[config.mk]
export PLATFORM = asap7
export DESIGN_NAME = instr_fetch_unit
export DESIGN_NICKNAME = d
export VERILOG_FILES = /design/src/rtl/instr_fetch_unit.sv
export SDC_FILE = /design/constraint.sdc
export NUM_CORES = 1
export LEC_CHECK = 0
export BUFFER_PORTS_ARGS = -buffer_cell BUFx2_ASAP7_75t_R
export CORE_UTILIZATION = 58
export CORNER = TC
export DETAILED_ROUTE_END_ITERATION = 16
export HOLD_SLACK_MARGIN = 5.0
export PLACE_DENSITY = 0.87
export SYNTH_ARGS = -nofsm -noshare
export SYNTH_HDL_FRONTEND = slang
export SYNTH_SLANG_ARGS = --single-unit
[constraint.sdc]
# times in ps, capacitances in fF
create_clock -name clk -period 1110 [get_ports clk]
set_input_delay 55.5 -clock clk [delete_from_list [all_inputs] [get_ports clk]]
set_output_delay 55.5 -clock clk [all_outputs]
set_load 2 [all_outputs]
[src/rtl/instr_fetch_unit.sv]
// Instruction fetch sequencer: walks pc through a synchronous-read memory and holds each word
// on `instruction` for HOLD_CYCLES clocks. Define IFU_STALL_EN to add the `stall` input.
module instr_fetch_unit #(
    parameter int unsigned ADDR_W      = 8,
    parameter int unsigned HOLD_CYCLES = 3
) (
    input  logic              clk,
    input  logic              rst,
    input  logic              start,
    input  logic [ADDR_W:0]   prog_len,
`ifdef IFU_STALL_EN
    input  logic              stall,
`endif
    output logic [ADDR_W-1:0] imem_addr,
    output logic              imem_en,
    input  logic [31:0]       imem_rdata,
    output logic [31:0]       instruction,
    output logic              instr_valid,
    output logic [ADDR_W-1:0] pc,
    output logic              busy,
    output logic              done
);

    typedef enum logic [2:0] {
        S_IDLE,
        S_FETCH,
        S_WAIT,
        S_ISSUE,
        S_DONE
    } state_t;

    localparam logic [ADDR_W:0] MAX_LEN   = {1'b1, {ADDR_W{1'b0}}};
    localparam logic [3:0]      HOLD_LAST = 4'(HOLD_CYCLES - 1);

    state_t              state_q, state_d;
    logic [ADDR_W-1:0]   pc_q, pc_d;
    logic [ADDR_W-1:0]   addr_q, addr_d;
    logic [ADDR_W:0]     len_q, len_d;
    logic [3:0]          hold_q, hold_d;
    logic                en_q, en_d;
    logic                valid_q, valid_d;
    logic [31:0]         instr_q, instr_d;
    logic                stall_i;
    logic [ADDR_W:0]     len_in;
    logic [ADDR_W:0]     pc_plus1;

`ifdef IFU_STALL_EN
    assign stall_i = stall;
`else
    assign stall_i = 1'b0;
`endif

    assign len_in   = (prog_len > MAX_LEN) ? MAX_LEN : prog_len;
    // compared one bit wider so a full-depth program ends at the last word instead of wrapping
    assign pc_plus1 = {1'b0, pc_q} + (ADDR_W + 1)'(1);

    always_comb begin
        state_d = state_q;
        pc_d    = pc_q;
        addr_d  = addr_q;
        len_d   = len_q;
        hold_d  = hold_q;
        en_d    = 1'b0;
        valid_d = valid_q;
        instr_d = instr_q;

        case (state_q)
            S_IDLE, S_DONE: begin
                if (start) begin
                    len_d = len_in;
                    pc_d  = '0;
                    if (len_in == '0) begin
                        state_d = S_DONE;
                    end else begin
                        state_d = S_FETCH;
                        en_d    = 1'b1;
                        addr_d  = '0;
                    end
                end
            end
            S_FETCH: begin
                if (stall_i) begin
                    en_d = 1'b1;
                end else begin
                    state_d = S_WAIT;
                end
            end
            S_WAIT: begin
                instr_d = imem_rdata;
                valid_d = 1'b1;
                hold_d  = '0;
                state_d = S_ISSUE;
            end
            S_ISSUE: begin
                if (!stall_i) begin
                    if (hold_q == HOLD_LAST) begin
                        instr_d = '0;
                        valid_d = 1'b0;
                        if (pc_plus1 == len_q) begin
                            state_d = S_DONE;
                        end else begin
                            pc_d    = pc_q + ADDR_W'(1);
                            addr_d  = pc_q + ADDR_W'(1);
                            en_d    = 1'b1;
                            state_d = S_FETCH;
                        end
                    end else begin
                        hold_d = hold_q + 4'd1;
                    end
                end
            end
            default: state_d = S_IDLE;
        endcase
    end

    always_ff @(posedge clk or posedge rst) begin
        if (rst) begin
            state_q <= S_IDLE;
            pc_q    <= '0;
            addr_q  <= '0;
            len_q   <= '0;
            hold_q  <= '0;
            en_q    <= 1'b0;
            valid_q <= 1'b0;
            instr_q <= '0;
        end else begin
            state_q <= state_d;
            pc_q    <= pc_d;
            addr_q  <= addr_d;
            len_q   <= len_d;
            hold_q  <= hold_d;
            en_q    <= en_d;
            valid_q <= valid_d;
            instr_q <= instr_d;
        end
    end

    assign imem_addr   = addr_q;
    assign imem_en     = en_q;
    assign instruction = instr_q;
    assign instr_valid = valid_q;
    assign pc          = pc_q;
    assign busy        = (state_q == S_FETCH) || (state_q == S_WAIT) || (state_q == S_ISSUE);
    assign done        = (state_q == S_DONE);

endmodule
==> results of run 1 <==
## power breakdown
group	total (uW)	switching (uW)	internal [uW]	leakage, uW
sequential	116	17.3	98.2	0.0106
combinational	145	81.2	63.4	0.0262
clock	44.8	23.6	21.3	0.00174
total	305	122	183	0.0385
## metal layers
metal	up-vias	share of wire	global-route usage
M7	-	0	0
M6	0	0	0
M5	0	0.058	0.0399
M4	73	0.12	0.0352
M3	326	0.48	0.188
M2	1937	0.33	0.221
M1	1328	-	-
## layout by cell type (no fill, tap or decap), types with 2 or more instances in the layout
cell type,Yosys,routed
OA21x2_ASAP7_75t_R,6,6
XNOR2x2_ASAP7_75t_R,10,10
OAI22x1_ASAP7_75t_R,8,8
AND2x2_ASAP7_75t_R,5,5
XNOR2x1_ASAP7_75t_R,2,2
AND5x1_ASAP7_75t_R,2,2
OAI21x1_ASAP7_75t_R,12,12
INVx1_ASAP7_75t_R,70,69
BUFx8_ASAP7_75t_R,0,3
AND3x1_ASAP7_75t_R,14,14
OR4x1_ASAP7_75t_R,3,3
NAND2x1_ASAP7_75t_R,9,9
OA211x2_ASAP7_75t_R,2,2
AND4x1_ASAP7_75t_R,3,3
XOR2x2_ASAP7_75t_R,2,2
NOR2x1_ASAP7_75t_R,7,7
INVx2_ASAP7_75t_R,1,2
BUFx3_ASAP7_75t_R,2,2
TIEHIx1_ASAP7_75t_R,1,66
AO21x1_ASAP7_75t_R,14,14
DFFASRHQNx1_ASAP7_75t_R,66,66
BUFx2_ASAP7_75t_R,13,106
AO21x2_ASAP7_75t_R,4,4
OR3x1_ASAP7_75t_R,11,11
AO32x1_ASAP7_75t_R,36,36
## cell type report
cell class,instances,share of cell area
Clock buffer,13,0.0232
Timing Repair Buffer,99,0.121
Inverter,71,0.0526
Sequential cell,66,0.419
Tap cell,66,0.0323
Multi-Input combinational cell,160,0.301
Tie cell,66,0.0484
Clock inverter,1,0.00147
## synth_stat cells (6+ instances only)
library cell / number
INVx1_ASAP7_75t_R: 70
DFFASRHQNx1_ASAP7_75t_R: 66
AO32x1_ASAP7_75t_R: 36
AND3x1_ASAP7_75t_R: 14
AO21x1_ASAP7_75t_R: 14
BUFx2_ASAP7_75t_R: 13
OAI21x1_ASAP7_75t_R: 12
OR3x1_ASAP7_75t_R: 11
XNOR2x2_ASAP7_75t_R: 10
NAND2x1_ASAP7_75t_R: 9
OAI22x1_ASAP7_75t_R: 8
NOR2x1_ASAP7_75t_R: 7
OA21x2_ASAP7_75t_R: 6
## worst max-delay path by stage
stage,start,to,cells after the start
6_report,pc[4],imem_addr[0],7
3_3_place_gp,pc[1],imem_addr[4],7
4_1_cts,pc[4],imem_addr[0],7
2_1_floorplan,pc[4],pc[7],10
3_5_place_dp,pc[1],imem_addr[0],7
5_1_grt,pc[4],imem_addr[0],7
## timing repair
| action | 4_1_cts | 5_1_grt |
|---|---|---|
| endpoints found under the hold margin | 0 | 2 |
| endpoints found under the setup margin | 0 | 0 |
| hold buffers | 0 | 2 |
## worst max-delay path: cells and delay by family, from the launching register on
kind	cells	cell delay, ps
flip-flops	1	94
AND/OR/NAND/NOR	2	133
XOR/XNOR	2	56
AO/OA/AOI/OAI	3	133
## cell families after synthesis
family,Yosys count
AND/OR/NAND/NOR,60
buffers and inverters,91
AO/OA/AOI/OAI,86
other,1
XOR/XNOR,14
flip-flops,66
## flip-flops by register name (all words and copies together), names as in the netlist
name / flops
pc: 8
state_q: 3
imem_en: 1
instr_valid: 1
imem_addr: 8
instruction: 32
len_q: 9
hold_q: 4
## per-stage QoR
stage	cell area (sq um)	utilization	instances	hold WS, ps	total power (uW)
after floorplan	50.8	-	383	54.8	230
after global placement	58.0	0.722	526	56.9	259
after detailed placement	58.0	0.722	526	57.2	262
after CTS	59.5	0.741	540	10.4	305
after global routing	59.6	0.742	542	5.19	316
final	59.6	0.742	542	10.6	305
==> implementation parameters, run 1 <==
Parameter                              Value

Floorplanning
  Die area ... 123 sq um
  Die Height ... about 11 microns
  Starting density of the core ... 0.597
  # IOs ... 96
  Rows ... 33
  Core ar. ... approximately 80 sq um
  X dimension of the die ... about 11 microns

Final layout
  Share of post-route cells with drive strength above 1 ... 0.313
  N_diodes ... 0
  Area taken by multi-input logic gates ... about 18 sq um
  Area added between synthesis and finish ... 24.4%
  FILL cells ... between 400 and 500
  Sequential cell area in the final layout ... between 20 and 30 sq um
  Final net count ... 517

Power and ir drop
  Maximum resistive drop on vdd ... 1.98 mV
  Static power due to leakage ... just under 0.04 uW
  Power per Cell Area ... around 5000 mW/mm^2

Clocking
  Number of buffers added for setup after CTS ... 0
  Clock tree from TritonCTS ... done
  Buffer levels on the longest clock path ... 2
  Total of cells resized after clock tree synthesis ... 0
  Library cell used as clock root buffer ... BUFx2_ASAP7_75t_R
  Skew-Pair Late Insertion Delay ... about 62 ps
  Clock sinks ... 66
  CTS HTree Levels ... 3
  TritonCTS buffer count ... 9
  Clock transition at the register clock pins on the worst setup and hold paths after CTS ... 34 ps

Synth
  Fraction of the mapped netlist area in compound gates ... 0.207
  Portion of synthesized cell area occupied by the leading cell type ... 0.522
  Post-synthesis adder-cell area fraction ... 0
  Xor and xnor area share after synthesis ... 0.0474
  Area of the mapped netlist ... 47.9 sq um
  Syn avg cell area ... 0.151 sq um
  Count of state elements after synthesis ... 66
  Fraction of the mapped netlist area in simple logic gates ... 0.120
  Proportion of synthesized chip area in sequential cells ... 0.522
  Largest family of logic cells by synthesized area ... compound AO/OA/AOI/OAI gates
  Synthesis Warnings ... 1
  Main synth FF type ... DFFASRHQNx1_ASAP7_75t_R
  Post-Synthesis Cells ... approximately 320
  Cell accounting for the most synthesized area ... DFFASRHQNx1_ASAP7_75t_R
  Top cells by area in the synthesized netlist ... DFFASRHQNx1_ASAP7_75t_R (52%), AO32x1_ASAP7_75t_R (8.8%), INVx1_ASAP7_75t_R (6.4%)
  Number of distinct library cell variants in the gate-level netlist after synthesis ... 36
  Share of async-settable or async-resettable flops after synthesis ... 1.00

Drt
  DRC violation count after routing ... 0
  Wire length the detailed router placed on M2 ... ~330 microns
  Antenna viol nets, final ... 0
  Iteration-0 DRC count of the detailed router ... 65
  Number of vias per cell after detailed routing ... slightly below 7
  Post-Route WL ... a little under 1 mm
  First-pass iteration count of the detailed router ... 4
  Routed length per instance ... between 1.5 and 2 microns
  Routed wl M3 ... ~470 microns
  WL M4 ... 118 microns
  DR vias ... about 3700

Worst hold path
  Min-delay worst type ... input pin to flop
  HP Start ... imem_rdata[16]
  Hold Path Depth ... 2
  Hold Crit Endpoint ... instruction[16]

STA
  Max_slew headroom ... 0.358
  Final sum of negative setup slack ... 0 ps
  Final number of hold-violating endpoints ... 0
  Pin slew with the least headroom to its limit ... slightly above 200 ps
  Final slew viol count ... 0
  Share of the clock period used by the worst path ... 0.402
  Post-route minimum period ... approximately 450 ps
  Setup repair after global routing missed its margin ... no
  Final worst clock skew ... roughly 6.4 ps
  Final setup violating endpoints ... 0
  Final setup slack of the worst path ... between 600 and 700 ps
  Maximum clock rate ... between 2000 and 2500 MHz

Critical path
  Largest driver fanout on the critical path ... 13
  R2R Setup Slk ... around 660 ps
  Crit end category ... flop
  Crit Path Class ... flop to flop
  Data required time at the worst endpoint ... 1150 ps
  Crit path max-delay cell type ... DFFASRHQNx1_ASAP7_75t_R
  Worst setup SP type ... flop
  Crit Reg-Reg Endpoint ... imem_addr[0]
  Cell seen most often among critical-path stages ... XNOR2x1_ASAP7_75t_R
  Ordered list of cells on the worst path ... OR5x1 -> OR3x2 -> XNOR2x1 -> XNOR2x1 -> AO21x2 -> OAI21x1 -> OAI22x1
  Highest cell delay on the worst timing path ... around 94 ps
  R2r startpoint ... pc[4]
  R2R cell count ... 7
  Signal arrival time at the worst endpoint ... roughly 490 ps

Global route
  Global-route wire length before repair ... between 1.5 and 2 mm
  Total congestion overflow after global routing ... 0
  Pin count of the biggest net entering global routing ... 67
  All-Layer GR Usage ... 0.0979
  Vias in the first global route ... 3311

Flow run
  Total of max-cap violations ... 0

Status
  Outcome ... finished, final reports clean

Placement
  Post-detailed-placement half-perimeter wirelength ... 720 microns
  Global placer's final weighted congestion ... approximately 0.57
  Worst setup slack after placement ... a little under 700 ps
  Total of buffers placed on input and output ports ... 95
Note: power is estimated with default switching activity, not from simulation.
==> run 2: changes to the inputs <==
--- a/config.mk
+++ b/config.mk
@@ -5,12 +5,13 @@
 export SDC_FILE = /design/constraint.sdc
 export NUM_CORES = 1
 export LEC_CHECK = 0
+export ABC_AREA = 1
 export BUFFER_PORTS_ARGS = -buffer_cell BUFx2_ASAP7_75t_R
-export CORE_UTILIZATION = 58
+export CORE_UTILIZATION = 54
 export CORNER = TC
 export DETAILED_ROUTE_END_ITERATION = 16
 export HOLD_SLACK_MARGIN = 5.0
-export PLACE_DENSITY = 0.87
+export PLACE_DENSITY = 0.81
 export SYNTH_ARGS = -nofsm -noshare
 export SYNTH_HDL_FRONTEND = slang
 export SYNTH_SLANG_ARGS = --single-unit
==> constraint.sdc (replaced) <==
# times in ps, capacitances in fF
create_clock -name clk -period 460 [get_ports clk]
set_input_delay 23 -clock clk [delete_from_list [all_inputs] [get_ports clk]]
set_output_delay 23 -clock clk [all_outputs]
set_load 2 [all_outputs]
==> run 2 against run 1 <==
Compared with the run above: global-route usage rose by 0.78 points; clock power rose by 110%; combinational power rose to 2.5 times the previous value; hold slack got worse by 1.5 ps; via count rose by 9.7%; critical endpoint is now pc[2].
==> implementation parameters, run 2 <==
Parameter                              Value

Status
  Outcome ... finished, final reports clean

STA
  Final number of hold-violating endpoints ... 0
  Maximum clock rate ... ~2600 MHz
  Max_slew headroom ... 0.451
  Final sum of negative setup slack ... 0 ps
  Share of the clock period used by the worst path ... 0.832
  Pin slew with the least headroom to its limit ... ~180 ps
  Post-route minimum period ... around 380 ps
  Final setup violating endpoints ... 0
  Setup repair after global routing missed its margin ... no
  Final slew viol count ... 0
  Final worst clock skew ... between 6 and 7 ps

Clocking
  CTS HTree Levels ... 3
  Clock sinks ... between 60 and 70
  Clock transition at the register clock pins on the worst setup and hold paths after CTS ... about 36 ps
  Buffer levels on the longest clock path ... 2
  Library cell used as clock root buffer ... BUFx2_ASAP7_75t_R
  Total of cells resized after clock tree synthesis ... 0
  Clock tree from TritonCTS ... done
  TritonCTS buffer count ... 9
  Skew-Pair Late Insertion Delay ... 64 ps

Drt
  Wire length the detailed router placed on M2 ... 374 microns
  First-pass iteration count of the detailed router ... 4
  Antenna viol nets, final ... 0
  WL M4 ... about 150 microns
  Number of vias per cell after detailed routing ... approximately 6.1
  DRC violation count after routing ... 0
  Routed length per instance ... ~1.7 microns
  DR vias ... 4019
  Iteration-0 DRC count of the detailed router ... 57
  Routed wl M3 ... about 560 microns
  Post-Route WL ... 1.12 mm

Global route
  Total congestion overflow after global routing ... 0
  Global-route wire length before repair ... 1.82 mm
  Pin count of the biggest net entering global routing ... 40
  All-Layer GR Usage ... 0.106
  Vias in the first global route ... between 3000 and 4000

Power and ir drop
  Static power due to leakage ... between 0.04 and 0.05 uW
  Maximum resistive drop on vdd ... roughly 3.2 mV
  Power per Cell Area ... around 11000 mW/mm^2

Synth
  Post-Synthesis Cells ... approximately 330
  Main synth FF type ... DFFASRHQNx1_ASAP7_75t_R
  Syn avg cell area ... approximately 0.15 sq um
  Library cell with the highest instance count after synthesis ... INVx1_ASAP7_75t_R
  Area of the mapped netlist ... about 49 sq um
  Portion of synthesized cell area occupied by the leading cell type ... 0.513
  Count of state elements after synthesis ... between 60 and 70
  Synthesis Warnings ... 1
  Top cells by area in the synthesized netlist ... DFFASRHQNx1_ASAP7_75t_R (51%), AO32x1_ASAP7_75t_R (7.7%), OAI21x1_ASAP7_75t_R (7.7%)
  Proportion of synthesized chip area in sequential cells ... 0.513
  Cell accounting for the most synthesized area ... DFFASRHQNx1_ASAP7_75t_R
  Share of async-settable or async-resettable flops after synthesis ... 1.00
  Synth top cells by count ... INVx1_ASAP7_75t_R (79), DFFASRHQNx1_ASAP7_75t_R (66), AO32x1_ASAP7_75t_R (32), OAI21x1_ASAP7_75t_R (32), NOR2x1_ASAP7_75t_R (23)
  Number of distinct library cell variants in the gate-level netlist after synthesis ... 27

Floorplanning
  Die area ... between 100 and 150 sq um
  Core ar. ... around 87 sq um
  # IOs ... 96
  Starting density of the core ... 0.562
  X dimension of the die ... roughly 12 microns
  Rows ... 34
  Die Height ... about 12 microns

Critical path
  Crit end category ... flop
  Worst setup SP type ... flop
  Crit Path Class ... flop to flop
  R2r startpoint ... pc[0]
  Signal arrival time at the worst endpoint ... about 430 ps
  Setup crit start ... pc[0]
  Largest driver fanout on the critical path ... 8
  Data required time at the worst endpoint ... around 500 ps

Final layout
  Final net count ... approximately 630
  N_diodes ... 0
  Most frequent cells in the layout ... BUFx2_ASAP7_75t_R (192), INVx1_ASAP7_75t_R (78), DFFASRHQNx1_ASAP7_75t_R (66), TIEHIx1_ASAP7_75t_R (66)
  Most common library cell in the layout ignoring fill and taps ... BUFx2_ASAP7_75t_R
  Post-route standard cell area excluding fillers ... 67.4 sq um
  Area added between synthesis and finish ... 38.1%
  Flip-flop count of the largest register after layout ... 32
  Share of post-route cells with drive strength above 1 ... 0.399

Flow run
  Total of max-cap violations ... 0

Placement
  Global placer's final weighted congestion ... ~0.54
  Placed cell area ... between 50 and 60 sq um
  Total of buffers placed on input and output ports ... 95
  Post-detailed-placement half-perimeter wirelength ... approximately 760 microns

Worst hold path
  Min-delay worst type ... input pin to flop
  HP Start ... prog_len[5]
## run 2: report_power, final
group / internal, uW / switching (uW)
Sequential: 217 / 29.9
Clock: 28.2 / 64.9
Combinational: 152 / 216
Total: 397 / 311
## run 2: worst max-delay path, stage by stage, from the launching register on
cell and delay [ps]:
DFFASRHQNx1_ASAP7_75t_R 95, NOR2x2_ASAP7_75t_R 45, NAND2x2_ASAP7_75t_R 30, NOR2x2_ASAP7_75t_R 18
XOR2x2_ASAP7_75t_R 32, XOR2x1_ASAP7_75t_R 29, INVx2_ASAP7_75t_R 11, NOR2x1_ASAP7_75t_R 15
AOI21x1_ASAP7_75t_R 45, OAI21x1_ASAP7_75t_R 28, OAI21x1_ASAP7_75t_R 12
## run 2: what timing repair did
action,in CTS,in global routing
hold endpoints to repair,80,4
setup buffers,0,0
hold buffers,83,4
## run 2: area by class of cell
type	count	area [sq um]
flip-flops and latches	66	25.0
fillers	415	19.4
multi-input cells	171	19.1
repair buffers	185	13.5
inverters	82	3.65
tie cells	66	2.89
well taps	68	1.98
clock buffers	10	0.729
clock inverters	6	0.510
## run 2: path summary, 6_finish.rpt
| path | slack (ps) | to | cells past startpoint |
|---|---|---|---|
| worst max register to register | 77 | pc[2] | 10 |
| min in group asynchronous | 9 | imem_addr[7] | 3 |
| worst min register to register | 55 | imem_addr[1] | 1 |
| worst max-delay path | 77 | pc[2] | 10 |
| max in group asynchronous | 335 | instruction[20] | 4 |
| worst min-delay path | 9 | len_q[5] | 4 |
## run 2: through the flow
step                hold WS (ps)  worst slack [ps]  instances   util  power, uW
floorplan                   28.5               118        397      -        534
global placement            47.8              89.3        551  0.689        598
detailed placement          48.5              82.1        551  0.689        601
CTS                         5.72              79.3        650  0.773        703
global route                5.02              62.6        654  0.776        733
finish                      9.08              77.3        654  0.776        708
## run 2: layer usage
| layer | GRT usage | part of all wire |
|---|---|---|
| M3 | 0.210 | 0.50 |
| M7 | 0 | 0 |
| M5 | 0.0365 | 0.035 |
| M6 | 0 | 0 |
| M2 | 0.243 | 0.33 |
| M4 | 0.0308 | 0.13 |
## run 2: cells by family after synthesis
logic type             synth area share
buffers and inverters            0.0954
AO/OA/AOI/OAI                     0.218
AND/OR/NAND/NOR                   0.133
flip-flops                        0.513
XOR/XNOR                         0.0398
other                          0.000897
==> run 3: changes to the inputs <==
==> constraint.sdc (replaced) <==
# times in ps, capacitances in fF
create_clock -name clk -period 390 [get_ports clk]
set_input_delay 19.5 -clock clk [delete_from_list [all_inputs] [get_ports clk]]
set_output_delay 19.5 -clock clk [all_outputs]
set_load 2 [all_outputs]
==> run 3 against run 2 <==
Compared with the run above: clock skew increased by 0.80 ps; sequential cell count unchanged; combinational power increased by 30%; clock power increased by 35%; highest routed layer unchanged; non-clock buffer count increased by 30; hold slack got worse by 0.41 ps; cell count increased by 4.6%; sequential share of layout area decreased by 1.3 points.
==> implementation parameters, run 3 (synthesized netlist as in run 2, its figures left out) <==
Parameter                              Value

Clocking
  Skew-Pair Late Insertion Delay ... 66 ps
  Clock sinks ... 66
  CTS HTree Levels ... 3
  Clock tree from TritonCTS ... done
  TritonCTS buffer count ... 9
  Library cell used as clock root buffer ... BUFx2_ASAP7_75t_R
  Clock transition at the register clock pins on the worst setup and hold paths after CTS ... 35 ps
  Buffer levels on the longest clock path ... 2

STA
  Setup repair after global routing missed its margin ... no
  Maximum clock rate ... around 2700 MHz
  Final number of hold-violating endpoints ... 0
  Post-route minimum period ... ~370 ps
  Final slew viol count ... 0
  Final hold slack ... 8.67 ps
  Final setup violating endpoints ... 0
  Max_slew headroom ... 0.516
  Share of the clock period used by the worst path ... 0.955
  Pin slew with the least headroom to its limit ... ~160 ps
  Final sum of negative setup slack ... 0 ps
  Final worst clock skew ... ~7.3 ps

Flow run
  Total of max-cap violations ... 0

Floorplanning
  Die area ... about 130 sq um
  Core ar. ... ~87 sq um
  # IOs ... 96
  Rows ... 34
  Die Height ... 11.5 microns
  Starting density of the core ... 0.562
  X dimension of the die ... 11.5 microns

Final layout
  Share of post-route cells with drive strength above 1 ... 0.430
  Most frequent cells in the layout ... BUFx2_ASAP7_75t_R (218), INVx1_ASAP7_75t_R (78), DFFASRHQNx1_ASAP7_75t_R (66), TIEHIx1_ASAP7_75t_R (66)
  FILL cells ... 389
  Post-route standard cell area excluding fillers ... about 70 sq um
  N_diodes ... 0
  Final net count ... around 660
  Core occupancy in the finished layout ... 0.805
  Number of cells in the finished layout apart from fillers ... about 680
  Flip-flop count of the largest register after layout ... 32
  Area added between synthesis and finish ... 43.2%
  Most common library cell in the layout ignoring fill and taps ... BUFx2_ASAP7_75t_R

Drt
  Routed length per instance ... ~1.8 microns
  Routed wl M3 ... approximately 630 microns
  Number of vias per cell after detailed routing ... 6.24
  Post-Route WL ... between 1 and 1.5 mm
  First-pass iteration count of the detailed router ... 4
  Antenna viol nets, final ... 0
  Wire length the detailed router placed on M2 ... slightly below 400 microns
  DR vias ... 4270
  DRC violation count after routing ... 0
  Iteration-0 DRC count of the detailed router ... between 100 and 150
  WL M4 ... around 170 microns

Power and ir drop
  Maximum resistive drop on vdd ... 4.05 mV
  Power per Cell Area ... 12800 mW/mm^2
  Static power due to leakage ... a little under 0.05 uW

Global route
  Vias in the first global route ... 3867
  M3 usage in global routing ... 0.231
  M2 track utilization from global routing ... 0.254
  Pin count of the biggest net entering global routing ... 50
  M4 capacity usage during global routing ... 0.0314
  Most heavily used metal layer in global routing ... M2
  All-Layer GR Usage ... 0.112
  Total congestion overflow after global routing ... 0
  Global-route wire length before repair ... between 1.5 and 2 mm

Placement
  Total of buffers placed on input and output ports ... 95
  Placed cell area ... 60.0 sq um
  Global placer's final weighted congestion ... 0.539
  Number of placed instances, taps included ... about 550
  Post-detailed-placement half-perimeter wirelength ... 765 microns

Critical path
  Data required time at the worst endpoint ... 434 ps
  R2r startpoint ... pc[1]
  Crit Reg-Reg Endpoint ... imem_addr[7]
  R2R cell count ... 10
  R2R Setup Slk ... ~17 ps
  Crit Path Class ... flop to flop
  Worst setup SP type ... flop
  Signal arrival time at the worst endpoint ... ~420 ps
  Setup crit start ... pc[1]
  Crit end category ... flop
  Largest driver fanout on the critical path ... 8

Worst hold path
  Min-delay worst type ... input pin to flop
  Hold Crit Endpoint ... instruction[24]
  Hold Path Depth ... 4
  HP Start ... imem_rdata[24]

Status
  Outcome ... finished, final reports clean
==> run 3: cell types whose count changed in the layout (fill, tap and decap cells not counted) <==
cell                before  now
BUFx3_ASAP7_75t_R        3    6
BUFx2_ASAP7_75t_R      192  218
BUFx10_ASAP7_75t_R       0    1
OR3x1_ASAP7_75t_R        2    1
BUFx8_ASAP7_75t_R        0    1
OR3x2_ASAP7_75t_R        0    1
INVx3_ASAP7_75t_R        3    2
==> run 3: worst max-delay path by stage <==
stage / endpoint / cells past startpoint
3_3_place_gp: pc[1] / 9
4_1_cts: pc[0] / 10
5_1_grt: imem_addr[6] / 11
2_1_floorplan: pc[0] / 10
3_5_place_dp: pc[4] / 10
6_report: imem_addr[7] / 10
==> run 3: final cells by class <==
cell class / instances / area (sq um) / area share
Multi-Input combinational cell: 171 / 19.1 / 0.273
Clock inverter: 5 / 0.437 / 0.00626
Sequential cell: 66 / 25.0 / 0.358
Inverter: 82 / 3.65 / 0.0522
Clock buffer: 11 / 1.04 / 0.0148
Tie cell: 66 / 2.89 / 0.0413
Timing Repair Buffer: 215 / 15.8 / 0.226
Tap cell: 68 / 1.98 / 0.0284
==> run 3: power by group <==
group / leakage, uW / internal [uW] / switching [uW]
sequential: 0.0103 / 256 / 34.5
combinational: 0.0367 / 204 / 273
clock: 0.00167 / 48.9 / 77.6
==> run 3: worst max-delay path, cell delays in order (launching register included) <==
cell	delay (ps)
DFFASRHQNx1_ASAP7_75t_R	89
NOR2x2_ASAP7_75t_R	39
NAND2x2_ASAP7_75t_R	29
NOR2x2_ASAP7_75t_R	17
XOR2x2_ASAP7_75t_R	31
XOR2x1_ASAP7_75t_R	29
INVx2_ASAP7_75t_R	11
NOR2x1_ASAP7_75t_R	15
AOI21x1_ASAP7_75t_R	46
OAI21x1_ASAP7_75t_R	29
OAI21x1_ASAP7_75t_R	12
==> run 3: per-stage QoR <==
stage	setup WS [ps]	total power, uW
floorplan	47.6	629
global placement	31.7	708
detailed placement	22.5	714
CTS	19.4	877
global route	1.93	924
finish	17.5	894
==> run 3: what timing repair did <==
action,4_1_cts,5_1_grt
hold endpoints to repair,59,12
endpoints found under the setup margin,0,9
resized for setup,0,1
hold buffers,102,12
setup buffers,0,0
==> run 3: layer usage <==
layer	share of wire	vias to the layer above
M1	-	1580
M5	0.026	0
M2	0.32	2241
M4	0.13	42
M7	0	-
M3	0.52	407
M6	0	0
